File: config.mk
export PLATFORM = ihp-sg13g2
export DESIGN_NAME = tile_launch_ctrl
export DESIGN_NICKNAME = d
export VERILOG_FILES = /design/src/rtl/tile_ctrl_pkg.sv /design/src/rtl/tile_hs_slice.sv /design/src/rtl/tile_launch_ctrl.sv
export SDC_FILE = /design/constraint.sdc
export NUM_CORES = 1
export LEC_CHECK = 0
export BUFFER_PORTS_ARGS = -buffer_cell sg13g2_buf_2
export CELL_PAD_IN_SITES_DETAIL_PLACEMENT = 1
export CELL_PAD_IN_SITES_GLOBAL_PLACEMENT = 1
export CORE_UTILIZATION = 41
export DETAILED_ROUTE_END_ITERATION = 10
export PLACE_DENSITY = 0.8
export SLEW_MARGIN = 15
export SYNTH_ARGS = -nofsm -noshare
export SYNTH_HDL_FRONTEND = slang
export SYNTH_SLANG_ARGS = --single-unit
File: constraint.sdc
create_clock -name clk -period 1.5 [get_ports clk]
set_input_delay 0.225 -clock clk [delete_from_list [all_inputs] [get_ports clk]]
set_output_delay 0.225 -clock clk [all_outputs]
set_load 0.01 [all_outputs]
File: src/rtl/tile_ctrl_pkg.sv
// Shared definitions for the tile launch controller.
//   - default parameter values used by tile_launch_ctrl
//   - the controller state encoding
//   - tmo_width(): counter width needed to count up to timeout-1
package tile_ctrl_pkg;

  localparam int DEF_TILE    = 4;
  localparam int DEF_CNT_W   = 16;
  localparam int DEF_TIMEOUT = 1024;

  typedef enum logic [2:0] {
    IDLE      = 3'd0,
    START     = 3'd1,
    WAIT_DONE = 3'd2,
    DRAIN     = 3'd3,
    NEXT      = 3'd4,
    ERROR     = 3'd5
  } state_t;

  // Width of a counter that must reach timeout-1; never narrower than 1 bit.
  function automatic int tmo_width(input int timeout);
    return (timeout > 1) ? $clog2(timeout) : 1;
  endfunction

endpackage

File: src/rtl/tile_hs_slice.sv
// Per-tile handshake bookkeeping for the tile launch controller.
// Keeps three sticky bits for one tile: started (ap_ready seen), done
// (ap_done seen) and drained (PE result consumed).
// Ports:
//   clk, reset          clock, asynchronous active-low reset
//   enable              tile is part of the current command
//   launch              controller is in START
//   drain               controller is in DRAIN
//   capture             controller is busy (ap_done may be recorded)
//   clear               synchronous clear of all sticky bits
//   ap_ready, ap_done   tile handshake inputs
//   pe_output_valid     PE result available
//   ap_start            start request to the tile
//   pe_output_taken     one-cycle result-consumed pulse
//   started_seen, done_seen, drained_seen
//                       sticky bit OR this cycle's event, so the
//                       controller can react in the same cycle
module tile_hs_slice (
  input  logic clk,
  input  logic reset,
  input  logic enable,
  input  logic launch,
  input  logic drain,
  input  logic capture,
  input  logic clear,
  input  logic ap_ready,
  input  logic ap_done,
  input  logic pe_output_valid,
  output logic ap_start,
  output logic pe_output_taken,
  output logic started_seen,
  output logic done_seen,
  output logic drained_seen
);

  logic started_q;
  logic done_q;
  logic drained_q;

  // Start is requested until the tile has accepted it; once the drained bit
  // is set the taken pulse stops by itself, which keeps it one cycle wide.
  always_comb begin
    ap_start        = launch & enable & ~started_q;
    pe_output_taken = drain & enable & ~drained_q & pe_output_valid;
    started_seen    = started_q | (ap_start & ap_ready);
    done_seen       = done_q | (capture & ap_done);
    drained_seen    = drained_q | pe_output_taken;
  end

  // Sticky bits: clear has priority so a done arriving in the clearing
  // cycle is deliberately dropped.
  always_ff @(posedge clk or negedge reset) begin
    if (!reset) begin
      started_q <= 1'b0;
      done_q    <= 1'b0;
      drained_q <= 1'b0;
    end else if (clear) begin
      started_q <= 1'b0;
      done_q    <= 1'b0;
      drained_q <= 1'b0;
    end else begin
      started_q <= started_seen;
      done_q    <= done_seen;
      drained_q <= drained_seen;
    end
  end

endmodule

File: src/rtl/tile_launch_ctrl.sv
// Tile launch controller: runs a command of N iterations over a set of
// tiles. Each iteration starts the masked tiles (ap_ctrl_hs initiator),
// waits for all of them to finish, consumes one PE result per tile, then
// either repeats or reports completion with done_pulse.
// Ports:
//   clk, reset                  clock, asynchronous active-low reset
//   cmd_valid/cmd_ready         command handshake (ready only in IDLE)
//   cmd_tile_mask               tiles taking part
//   cmd_iterations              launches per command
//   cmd_abort                   return to IDLE on the next edge
//   ap_start/ap_ready/ap_done   per-tile start handshake and completion
//   pe_output_valid/_taken      per-tile result handshake
//   busy, done_pulse, error     status
//   err_tile_mask               tiles that stalled when ERROR was entered
//   iter_count                  iterations completed for this command
module tile_launch_ctrl
  import tile_ctrl_pkg::*;
#(
  parameter int TILE    = DEF_TILE,
  parameter int CNT_W   = DEF_CNT_W,
  parameter int TIMEOUT = DEF_TIMEOUT
) (
  input  logic             clk,
  input  logic             reset,
  input  logic             cmd_valid,
  output logic             cmd_ready,
  input  logic [TILE-1:0]  cmd_tile_mask,
  input  logic [CNT_W-1:0] cmd_iterations,
  input  logic             cmd_abort,
  output logic [TILE-1:0]  ap_start,
  input  logic [TILE-1:0]  ap_ready,
  input  logic [TILE-1:0]  ap_done,
  input  logic [TILE-1:0]  pe_output_valid,
  output logic [TILE-1:0]  pe_output_taken,
  output logic             busy,
  output logic             done_pulse,
  output logic             error,
  output logic [TILE-1:0]  err_tile_mask,
  output logic [CNT_W-1:0] iter_count
);

  localparam int TMO_W = tmo_width(TIMEOUT);

  state_t           state_q;
  state_t           state_d;
  logic [TILE-1:0]  mask_q;
  logic [CNT_W-1:0] iter_q;
  logic [CNT_W-1:0] iter_count_q;
  logic [CNT_W-1:0] iter_inc;
  logic [TMO_W-1:0] tmo_q;
  logic [TILE-1:0]  err_mask_q;
  logic             done_pulse_q;

  logic [TILE-1:0]  started_seen;
  logic [TILE-1:0]  done_seen;
  logic [TILE-1:0]  drained_seen;

  logic             accept;
  logic             zero_cmd;
  logic             all_started;
  logic             all_done;
  logic             all_drained;
  logic             tmo_hit;
  logic             last_iter;
  logic             launch;
  logic             drain;
  logic             capture;
  logic             slice_clear;

  // Per-tile handshake slices.
  for (genvar g = 0; g < TILE; g++) begin : g_tile
    tile_hs_slice u_slice (
      .clk             (clk),
      .reset           (reset),
      .enable          (mask_q[g]),
      .launch          (launch),
      .drain           (drain),
      .capture         (capture),
      .clear           (slice_clear),
      .ap_ready        (ap_ready[g]),
      .ap_done         (ap_done[g]),
      .pe_output_valid (pe_output_valid[g]),
      .ap_start        (ap_start[g]),
      .pe_output_taken (pe_output_taken[g]),
      .started_seen    (started_seen[g]),
      .done_seen       (done_seen[g]),
      .drained_seen    (drained_seen[g])
    );
  end

  // Condition decode. The *_seen vectors include this cycle's events, so
  // e.g. an ap_done arriving together with the last ap_ready lets START jump
  // straight to DRAIN. A zero mask or zero iteration count is completed
  // without ever leaving IDLE.
  always_comb begin
    accept      = cmd_valid & (state_q == IDLE) & ~cmd_abort;
    zero_cmd    = (cmd_tile_mask == '0) || (cmd_iterations == '0);
    all_started = (started_seen & mask_q) == mask_q;
    all_done    = (done_seen & mask_q) == mask_q;
    all_drained = (drained_seen & mask_q) == mask_q;
    tmo_hit     = (tmo_q == TMO_W'(TIMEOUT - 1));
    iter_inc    = iter_count_q + 1'b1;
    last_iter   = (iter_inc == iter_q);
    launch      = (state_q == START);
    drain       = (state_q == DRAIN);
    capture     = (state_q != IDLE);
    slice_clear = cmd_abort || (state_q == IDLE) || (state_q == NEXT);
  end

  // Next-state logic. Abort overrides every other transition; ERROR is only
  // left through abort or reset.
  always_comb begin
    state_d = state_q;
    unique case (state_q)
      IDLE:      if (accept && !zero_cmd) state_d = START;
      START:     if (all_started) state_d = all_done ? DRAIN : WAIT_DONE;
      WAIT_DONE: if (all_done) state_d = DRAIN;
                 else if (tmo_hit) state_d = ERROR;
      DRAIN:     if (all_drained) state_d = NEXT;
                 else if (tmo_hit) state_d = ERROR;
      NEXT:      state_d = last_iter ? IDLE : START;
      ERROR:     state_d = ERROR;
      default:   state_d = IDLE;
    endcase
    if (cmd_abort) state_d = IDLE;
  end

  // State register.
  always_ff @(posedge clk or negedge reset) begin
    if (!reset) state_q <= IDLE;
    else        state_q <= state_d;
  end

  // Command latch, iteration counter, completion pulse and error capture.
  // The stalled-tile mask is taken from the same vectors that decided the
  // exit condition was not met.
  always_ff @(posedge clk or negedge reset) begin
    if (!reset) begin
      mask_q       <= '0;
      iter_q       <= '0;
      iter_count_q <= '0;
      err_mask_q   <= '0;
      done_pulse_q <= 1'b0;
    end else begin
      done_pulse_q <= 1'b0;
      if (cmd_abort) begin
        iter_count_q <= '0;
        err_mask_q   <= '0;
      end else begin
        case (state_q)
          IDLE: if (accept) begin
            mask_q       <= cmd_tile_mask;
            iter_q       <= cmd_iterations;
            iter_count_q <= '0;
            done_pulse_q <= zero_cmd;
          end
          WAIT_DONE: if (state_d == ERROR) err_mask_q <= mask_q & ~done_seen;
          DRAIN:     if (state_d == ERROR) err_mask_q <= mask_q & ~drained_seen;
          NEXT: begin
            iter_count_q <= iter_inc;
            done_pulse_q <= last_iter;
          end
          default: ;
        endcase
      end
    end
  end

  // Timeout counter: restarts whenever WAIT_DONE or DRAIN is entered and
  // counts the cycles spent there.
  always_ff @(posedge clk or negedge reset) begin
    if (!reset) begin
      tmo_q <= '0;
    end else if (cmd_abort) begin
      tmo_q <= '0;
    end else if ((state_d == WAIT_DONE || state_d == DRAIN) && state_d != state_q) begin
      tmo_q <= '0;
    end else if (state_q == WAIT_DONE || state_q == DRAIN) begin
      tmo_q <= tmo_q + 1'b1;
    end
  end

  // Status outputs.
  always_comb begin
    cmd_ready     = (state_q == IDLE);
    busy          = (state_q != IDLE);
    error         = (state_q == ERROR);
    done_pulse    = done_pulse_q;
    err_tile_mask = err_mask_q;
    iter_count    = iter_count_q;
  end

endmodule

==> summary.txt, run 1 <==
Global routing
  • Routing usage on Metal3: 0.131
  • Largest net degree at the start of global routing: 17
  • Initial antenna violation count: 0
  • Overflow after GRT: 0
  • GR peak layer: Metal2
  • Metal4 global-route usage: 0.000319
  • First-pass GRT wire length: 28300 microns
  • Global Route Metal2 Usage: 0.229
  • Number of global-route vias before repair: between 4000 and 5000
  • All-layer global routing usage: 0.0873

Logic synthesis
  • Yosys cell types: 35
  • Largest area contributor in the netlist: dfrbpq_1
  • Avg Synthesized Cell Area: approximately 16 sq um
  • Ys Warns: 1
  • Synthesized Nets: a little under 500
  • Largest cells by area after synthesis: dfrbpq_1, mux2_1, a21oi_1
  • Main synth FF type: dfrbpq_1
  • #FFs+latches synth: 66
  • Synth Instances: roughly 460
  • Synth top area share: 0.439
  • Mapped Area: about 7400 sq um
  • Seq/Total Area, Yosys: 0.439

Timing
  • RSZ-0062 raised after global routing: yes
  • Slew @ Worst Pin: about 0.3 ns
  • Fin crit period: 1.58 ns
  • Fin crit share: 1.05
  • Max Freq: roughly 630 MHz
  • PnR worst setup slack: -0.0776 ns
  • Fin. max-slew vios: 0
  • Fin. Hold Viols: 0
  • Setup Skew: 0.0101 ns
  • Total negative setup slack: -0.305 ns
  • Rel. slew slack: 0.881
  • Max-fanout violation count: 1
  • Final setup fails: 12

Pwr
  • Leak: 533 nW
  • Pwr/cell area: 690 nW/um^2
  • VDD IR max: around 11 mV
  • Gate power share: 0.270
  • Internal power: roughly 0.0045 W
  • Sw frac: 0.269
  • Net load switching power: 0.00166 W
  • Sequential Power Share: 0.503
  • PnR Total Power: between 0.006 and 0.007 W
  • Clock Power Share: 0.227

CTS
  • Clock tree buffer depth: 2
  • H-Tree Level Count: 4
  • Clock Pin Slew Worst Setup and Hold Paths: around 0.030 ns
  • Clk sinks: between 60 and 70
  • Latest clock arrival within the worst-skew pair: 0.34 ns
  • Root buffer cell: buf_4
  • CTS tree: done
  • Hold_buf cts: 0
  • Num CTS Buffers: 17

Detailed routing
  • Post-Route WL: 18600 microns
  • Vias: around 3900
  • # DRC: 0
  • First-pass iteration count of the detailed router: 4
  • Via density: ~6.5
  • Routed Antenna Nets: 0
  • Drt initial violations: roughly 210
  • DR WL/cell: 30.7 microns

Critical path
  • Crit-path max FO: 6
  • Critical Path AT: around 1.8 ns
  • CP Launch Type: flop
  • CP Buf/Inv Count: 3
  • Slowest stage cell, crit path: or4_1
  • Critical Path, Cell by Cell: buf_2 > nor3_2 > inv_2 > a21oi_2 > nor4_2 > or4_1 > nand2_2 > mux2_2 > buf_8 > nor4_2
  • CP top delay family: simple AND/OR/NAND/NOR gates
  • Setup crit end kind: flop
  • Worst setup path class: flop to flop
  • Critical path's largest stage delay: 0.22 ns
  • Data required, critical path: ~1.7 ns
  • Most frequent cell on the critical path: nor4_2

Placement
  • I/O Buffers: 67
  • GP Congestion: 0.520
  • Hpwl dp: roughly 14000 microns

Floorplan
  • Die Width: about 170 microns
  • Rows: 35
  • Die area: approximately 29000 sq um
  • I/O pins: approximately 70
  • Core box area: approximately 18000 sq um
  • Die height: 169 microns
  • Tap cell count: 0
  • Initial Util: 0.418

Run status
  • Outcome: complete, but fails checks
  • Failing checks: fanout limit, setup timing

Min path
  • Worst Hold Class: primary input to flop

Layout
  • Diodes inserted: 0
  • Area delta synth->final: 21.5%
  • Nets: between 600 and 700
  • Share of layout cells above drive strength 1: 0.243
  • Final Util: 0.507

Job
  • Max_cap viols: 0
## final timing paths
check / from / end / slack, ns / depth (start not counted)
setup / recovery: state_q[2] / tmo_q[1] / -0.08 / 10
hold / removal: ap_ready[1] / g_tile[1].u_slice.started_q / 0.08 / 3
setup reg to reg: state_q[2] / tmo_q[1] / -0.08 / 10
hold reg to reg: g_tile[0].u_slice.started_q / g_tile[0].u_slice.started_q / 0.31 / 2
max in group asynchronous: reset / g_tile[3].u_slice.done_q / 0.86 / 3
min in group asynchronous: reset / iter_q[11] / 0.14 / 1
## routing by layer
metal | routed length [microns] | vias to the layer above
Metal1 | - | 1922
Metal2 | 10100 | 1878
Metal3 | 7850 | 121
Metal4 | 705 | 2
Metal5 | 28 | -
## power groups by stage
stage	clock network, W	logic, W	registers [W]
floorplan	0	0.00104	0.00296
global placement	0	0.00128	0.00311
detailed placement	0	0.00134	0.00313
CTS	0.00141	0.00154	0.00311
global route	0.00151	0.00181	0.00315
finish	0.00140	0.00167	0.00311
## worst min-delay path, stage by stage
cell	delay [ns]
buf_2	0.06
nand3_1	0.04
a21oi_1	0.05
## Yosys cell counts (all sizes together), types with 4 or more instances
| cell | count |
|---|---|
| dfrbpq | 66 |
| buf | 46 |
| a21oi | 35 |
| nor2 | 33 |
| o21ai | 32 |
| nand3 | 31 |
| nor3 | 30 |
| inv | 27 |
| mux2 | 26 |
| nand2 | 15 |
| nor2b | 15 |
| xnor2 | 15 |
| a21o | 11 |
| nand2b | 11 |
| nor4 | 11 |
| and3 | 9 |
| nand4 | 9 |
| nand3b | 6 |
| xor2 | 6 |
| and2 | 5 |
| a22oi | 4 |
| or4 | 4 |
## state kept, by name, summed over array words and instances, names as in the netlist, 4 cells and up
name / flops
iter_count: 16
iter_q: 16
tmo_q: 10
err_tile_mask: 4
g_tile.u_slice.done_q: 4
g_tile.u_slice.drained_q: 4
g_tile.u_slice.started_q: 4
mask_q: 4
## final cells by class
cell class	instances	area, sq um
clock buffers	17	392
flip-flops and latches	66	3240
clock inverters	14	76.2
inverters	27	149
multi-input cells	317	3550
repair buffers	167	1550
fillers	1218	8700
## repair_timing
item,4_1_cts,5_1_grt
setup endpoints to repair,24,34
pin swaps,14,25
setup buffers,11,16
gates resized for setup,24,24
## placed cells by master (no fill, tap or decap), drive strengths merged
cell	Yosys	routed
dfrbpq	66	66
nand3b	6	6
a221oi	3	3
nor2b	15	15
inv	27	41
o21ai	32	32
nor2	33	33
a21oi	35	35
buf	46	184
a21o	11	11
nand2b	11	11
a22oi	4	4
xor2	6	6
nand4	9	9
and4	2	2
or4	4	4
xnor2	15	15
nand2	15	15
nor4	11	11
and2	5	5
and3	9	9
nor3	30	30
nand3	31	31
mux4	1	1
or3	1	1
mux2	26	26
or2	2	2
## logic make-up (layout without fill, tap and decap cells)
logic type / after synthesis / after routing / share of synthesized area
compound gates: 85 / 85 / 0.113
xor+xnor: 21 / 21 / 0.0413
buf+inv: 73 / 225 / 0.0921
flops: 66 / 66 / 0.439
mux: 27 / 27 / 0.0692
simple gates: 184 / 184 / 0.246
## through the flow
step                std cells  instance area [sq um]  hold slack, ns  worst slack [ns]
detailed placement        552                   8030           0.300            -0.117
global route              608                   8960          0.0548            -0.185
global placement          552                   8030           0.295           -0.0479
CTS                       594                   8760          0.0720           -0.0265
floorplan                 456                   7370           0.277           0.00897
finish                    608                   8960          0.0803           -0.0776
(Power assumes the default switching activity.)
==> run 2: changes to the inputs <==
- RECOVER_POWER: unset -> 50
==> run 2 against run 1 <==
Against the previous run:
- global-route usage did not move
- critical endpoint unchanged
- largest power group unchanged
- clock skew barely moved
- via count fell by 0.15%
- sequential share of layout area rose by 0.051 points
- critical path depth did not move
- the run still ends with fanout limit, setup timing unresolved
- design area fell by 0.14%
- sequential power barely moved
- die area did not move
==> summary.txt, run 2 (same netlist as run 1, synthesis figures left out) <==
CTS
  • H-Tree Level Count: 4 (unchanged)
  • Latest clock arrival within the worst-skew pair: 0.34 ns (about the same)
  • Num CTS Buffers: 17 (unchanged)
  • Clk sinks: 66 (unchanged)
  • Clock tree buffer depth: 2 (unchanged)
  • CTS tree: done (unchanged)
  • Root buffer cell: buf_4 (unchanged)
  • Hold_buf cts: 0 (unchanged)
  • Clock Pin Slew Worst Setup and Hold Paths: 0.03 ns (about the same)

Timing
  • Final setup fails: 11 (was 12)
  • Slew @ Worst Pin: 0.296 ns (was 0.299 ns)
  • Fin crit share: 1.05 (about the same)
  • RSZ-0062 raised after global routing: yes (unchanged)
  • Max-fanout violation count: 1 (unchanged)
  • Fin crit period: 1.57 ns (was 1.58 ns)
  • Fin. max-slew vios: 0 (unchanged)
  • Max Freq: 636 MHz (was 634 MHz)
  • Setup Skew: 0.0104 ns (was 0.0101 ns)
  • Total negative setup slack: -0.266 ns (was -0.305 ns)
  • PnR worst setup slack: -0.0723 ns (was -0.0776 ns)
  • Rel. slew slack: 0.882 (was 0.881)
  • Fin. Hold Viols: 0 (unchanged)

Detailed routing
  • Routed Antenna Nets: 0 (unchanged)
  • Drt initial violations: 207 (was 212)
  • Post-Route WL: 18700 microns (was 18600 microns)
  • Vias: 3917 (was 3923)
  • Via density: 6.44 (was 6.45)
  • First-pass iteration count of the detailed router: 4 (unchanged)
  • # DRC: 0 (unchanged)
  • DR WL/cell: 30.7 microns (about the same)

Layout
  • Final cell count without fillers: 608 (unchanged)
  • Most frequent cells in the layout: buf_1, buf_2, dfrbpq_1 (was buf_2, buf_1, dfrbpq_1)
  • Nets: 632 (unchanged)
  • Post-route design area: 8940 sq um (was 8960 sq um)
  • Commonest non-fill, non-tap cell in the layout: buf_1 (was buf_2)
  • Share of layout cells above drive strength 1: 0.232 (was 0.243)
  • Final Util: 0.507 (about the same)
  • Area delta synth->final: 21.3% (was 21.5%)
  • Diodes inserted: 0 (unchanged)

Global routing
  • Largest net degree at the start of global routing: 17 (unchanged)
  • All-layer global routing usage: 0.0873 (unchanged)
  • First-pass GRT wire length: 28300 microns (unchanged)
  • Initial antenna violation count: 0 (unchanged)
  • Number of global-route vias before repair: 4042 (unchanged)
  • Overflow after GRT: 0 (unchanged)

Job
  • Max_cap viols: 0 (unchanged)

Floorplan
  • Core box area: 17700 sq um (unchanged)
  • Rows: 35 (unchanged)
  • Die area: 28600 sq um (unchanged)
  • Initial Util: 0.418 (unchanged)
  • Tap cell count: 0 (unchanged)
  • Die height: 169 microns (unchanged)
  • I/O pins: 68 (unchanged)
  • Die Width: 169 microns (unchanged)

Critical path
  • Worst setup path class: flop to flop (unchanged)
  • FF-to-FF End: tmo_q[1] (unchanged)
  • Data required, critical path: 1.69 ns (about the same)
  • Setup crit end kind: flop (unchanged)
  • CP Launch Type: flop (unchanged)
  • Reg2reg path depth: 10 (unchanged)
  • Critical Path AT: 1.76 ns (was 1.77 ns)
  • Crit-path max FO: 6 (unchanged)
  • R2R setup slack: -0.07 ns (was -0.08 ns)
  • Worst R2R Start: state_q[2] (unchanged)

Run status
  • Failing checks: fanout limit, setup timing (unchanged)
  • Outcome: complete, but fails checks (unchanged)

Min path
  • Worst Hold Class: primary input to flop (unchanged)
  • Hold Crit Start: ap_ready[1] (unchanged)
  • WHS Path Cells: 3 (unchanged)
  • Hold Path Sink: g_tile[1].u_slice.started_q (unchanged)

Pwr
  • Pwr/cell area: 691 nW/um^2 (was 690 nW/um^2)
  • Leak: 533 nW (about the same)
  • VDD IR max: 11.0 mV (was 10.9 mV)

Placement
  • GP Congestion: 0.520 (unchanged)
  • Hpwl dp: 13800 microns (unchanged)
  • I/O Buffers: 67 (unchanged)
  • Setup WS pre-CTS: -0.117 ns (unchanged)
  • Dpl cells: 552 (unchanged)
  • Dpl cell area: 8030 sq um (unchanged)
==> run 2: timing repair <==
item	CTS	global route
gates resized for setup	24	24
setup endpoints to repair	24	34
setup buffers	11	16
pin swaps	14	25
==> run 2: worst max path at each step <==
stage,startpoint,to
CTS,state_q[1],tmo_q[1]
floorplan,iter_count[2],done_pulse
global placement,cmd_iterations[10],tmo_q[6]
finish,state_q[2],tmo_q[1]
detailed placement,state_q[1],tmo_q[2]
global route,state_q[0],tmo_q[1]
==> run 2: critical path, stage by stage (launching register included) <==
cell and delay, ns:
dfrbpq_1 0.18, buf_2 0.11, nor3_2 0.15, inv_2 0.11
a21oi_2 0.10, nor4_2 0.07, or4_1 0.21, nand2_2 0.08
mux2_2 0.21, buf_8 0.10, nor4_2 0.12
==> run 2: stage by stage <==
step                      total power (W)  hold slack [ns]
after floorplan                   0.00400            0.277
after global placement            0.00439            0.295
after detailed placement          0.00447            0.300
after CTS                         0.00606           0.0720
after global routing              0.00646           0.0548
final                             0.00618           0.0823
==> run 2: final cells by class <==
type | instances | area (sq um)
Sequential cell | 66 | 3240
Multi-Input combinational cell | 317 | 3550
Clock buffer | 17 | 392
Timing Repair Buffer | 167 | 1530
Clock inverter | 14 | 76.2
Fill cell | 1224 | 8710
Inverter | 27 | 149
==> run 2: routing by layer <==
layer,wire length (microns),global-route usage,part of all wire
Metal3,7870,0.131,0.42
Metal4,660,0.000319,0.035
Metal2,10100,0.229,0.54
Metal5,0,0,0
==> run 2: power by group <==
group	internal, W	switching (W)
Combinational	0.000858	0.000809
Sequential	0.00283	0.000282
Clock	0.000832	0.000571
==> run 3: changes to the inputs <==
- CORE_UTILIZATION: 41 -> 45
- PLACE_DENSITY: 0.8 -> 0.84
- clock period: 1.5 -> 1.7 ns (I/O delays scaled with it)
==> run 3 against run 2 <==
Against the previous run:
- the run ends with fanout limit unresolved
- total power decreased by 17%
- hold slack improved by 0.034 ns
- critical path depth decreased by 4
- first-iteration DRC count increased by 24%
==> summary.txt, run 3 (same netlist as run 1, synthesis figures left out) <==
Run status
  • Outcome: complete, but fails checks (unchanged)
  • Failing checks: fanout limit (was fanout limit, setup timing)

Detailed routing
  • DR WL/cell: 29.5 microns (was 30.7 microns)
  • Routed Antenna Nets: 0 (unchanged)
  • Vias: 3686 (was 3917)
  • Post-Route WL: 16900 microns (was 18700 microns)
  • First-pass iteration count of the detailed router: 4 (unchanged)
  • # DRC: 0 (unchanged)
  • Drt initial violations: 257 (was 207)
  • Via density: 6.43 (was 6.44)

Timing
  • Total negative setup slack: 0 ns (was -0.266 ns)
  • Setup Skew: 0.00600 ns (was 0.0104 ns)
  • Max Freq: between 600 and 700 MHz
  • Fin crit period: around 1.6 ns
  • Final setup fails: 0 (was 11)
  • Max-fanout violation count: 1 (unchanged)
  • Slew @ Worst Pin: 0.344 ns (was 0.296 ns)
  • Fin. Hold Viols: 0 (unchanged)
  • Fin crit share: 0.965
  • Fin. max-slew vios: 0 (unchanged)
  • RSZ-0062 raised after global routing: yes (unchanged)
  • WHS: 0.116 ns (was 0.0823 ns)
  • Rel. slew slack: 0.863 (was 0.882)

Floorplan
  • Rows: 33 (was 35)
  • Die height: 163 microns (was 169 microns)
  • Initial Util: 0.463 (was 0.418)
  • Die Width: 163 microns (was 169 microns)
  • Core box area: 15900 sq um (was 17700 sq um)
  • Tap cell count: 0 (unchanged)
  • Die area: 26600 sq um (was 28600 sq um)
  • I/O pins: 68 (unchanged)

CTS
  • Clock tree buffer depth: 2 (unchanged)
  • Num CTS Buffers: 17 (unchanged)
  • Clk sinks: 66 (unchanged)
  • CTS tree: done (unchanged)
  • Root buffer cell: buf_4 (unchanged)
  • H-Tree Level Count: 4 (unchanged)
  • Latest clock arrival within the worst-skew pair: 0.34 ns (about the same)
  • Clock Pin Slew Worst Setup and Hold Paths: 0.03 ns (about the same)
  • Hold_buf cts: 0 (unchanged)

Critical path
  • Reg2reg path depth: 9 (was 10)
  • Critical Path AT: 1.39 ns (was 1.76 ns)
  • Setup crit end kind: primary output (was flop)
  • Data required, critical path: 1.44 ns (was 1.69 ns)
  • Slowest stage cell, crit path: dfrbpq_1 (was or4_1)
  • CP top delay family: buffers and inverters (was simple AND/OR/NAND/NOR gates)
  • Critical path's largest stage delay: 0.21 ns (about the same)
  • CP Buf/Inv Count: 4 (was 3)
  • Worst setup path class: flop to primary output (was flop to flop)
  • Crit-path max FO: 8 (was 6)
  • Crit. path cell count: 6 (was 10)
  • Critical Path, Cell by Cell: buf_1 > inv_1 > nor3_1 > buf_4 > and3_1 > buf_2 (was buf_2 > nor3_2 > inv_2 > a21oi_2 > nor4_2 > or4_1 > nand2_2 > mux2_2 > buf_8 > nor4_2)
  • CP Launch Type: flop (unchanged)

Layout
  • Diodes inserted: 0 (unchanged)
  • Post-route design area: 8410 sq um (was 8940 sq um)
  • Most frequent cells in the layout: buf_1, dfrbpq_1, buf_2 (was buf_1, buf_2, dfrbpq_1)
  • Final Util: 0.528 (was 0.507)
  • Share of layout cells above drive strength 1: 0.168 (was 0.232)
  • Nets: 597 (was 632)
  • Commonest non-fill, non-tap cell in the layout: buf_1 (unchanged)
  • Area delta synth->final: 14.0% (was 21.3%)

Min path
  • WHS Path Cells: 3 (unchanged)
  • Worst Hold Class: primary input to flop (unchanged)

Placement
  • Hpwl dp: 13300 microns (was 13800 microns)
  • Dpl cell area: 7920 sq um (was 8030 sq um)
  • I/O Buffers: 67 (unchanged)
  • GP Congestion: 0.517 (was 0.520)

Pwr
  • PnR Total Power: 0.00514 W (was 0.00618 W)
  • VDD IR max: 10.1 mV (was 11.0 mV)
  • Leak: 447 nW (was 533 nW)
  • Pwr/cell area: 612 nW/um^2 (was 691 nW/um^2)

Global routing
  • Largest net degree at the start of global routing: 17 (unchanged)
  • All-layer global routing usage: 0.0898 (was 0.0873)
  • First-pass GRT wire length: 26600 microns (was 28300 microns)
  • Overflow after GRT: 0 (unchanged)
  • Number of global-route vias before repair: 3899 (was 4042)
  • Initial antenna violation count: 0 (unchanged)

Job
  • Max_cap viols: 0 (unchanged)
==> run 3: final timing paths <==
kind	end	slack (ns)	from
max	ap_start[2]	0.06	state_q[0]
min	g_tile[1].u_slice.started_q	0.12	ap_ready[1]
max reg2reg	tmo_q[3]	0.13	state_q[1]
min reg2reg	tmo_q[1]	0.30	tmo_q[1]
max in group asynchronous	tmo_q[4]	0.98	reset
min in group asynchronous	mask_q[1]	0.17	reset
==> run 3: layout make-up <==
cell class,count,area (sq um)
multi-input combinational,317,3470
clock buffer,17,392
inverter,27,149
timing repair buffer,132,1090
sequential,66,3230
fill,1131,7520
clock inverter,14,76.2
==> run 3: timing repair <==
| action | 4_1_cts | 5_1_grt |
|---|---|---|
| pin swaps | 0 | 1 |
| setup buffers | 0 | 1 |
| gates resized for setup | 2 | 4 |
| endpoints found under the setup margin | 6 | 23 |
==> run 3: worst reg2reg max path, delay by kind of cell, from the launching register on <==
family,cells,stage delay [ns]
AOI/OAI and AO/OA,2,0.29
buffers and inverters,2,0.23
DFF,1,0.22
muxes,1,0.21
and+or+nand+nor,4,0.50
==> run 3: report_power, final <==
| part | internal, W | switching (W) |
|---|---|---|
| combinational | 0.000596 | 0.000620 |
| sequential | 0.00249 | 0.000221 |
| clock | 0.000734 | 0.000479 |
==> run 3: metrics by stage <==
step	setup WS, ns	instances
3_5_place_dp	0.0141	541
5_1_grt	-0.0676	573
2_1_floorplan	0.151	456
3_3_place_gp	0.106	541
6_report	0.0598	573
4_1_cts	0.00945	572
==> run 3: layer usage <==
layer,vias up,track usage,routed length (microns),part of all wire
Metal3,82,0.141,7560,0.45
Metal4,5,0.00241,556,0.033
Metal5,-,0,39,0.0023
Metal2,1744,0.225,8760,0.52
Metal1,1855,-,-,-
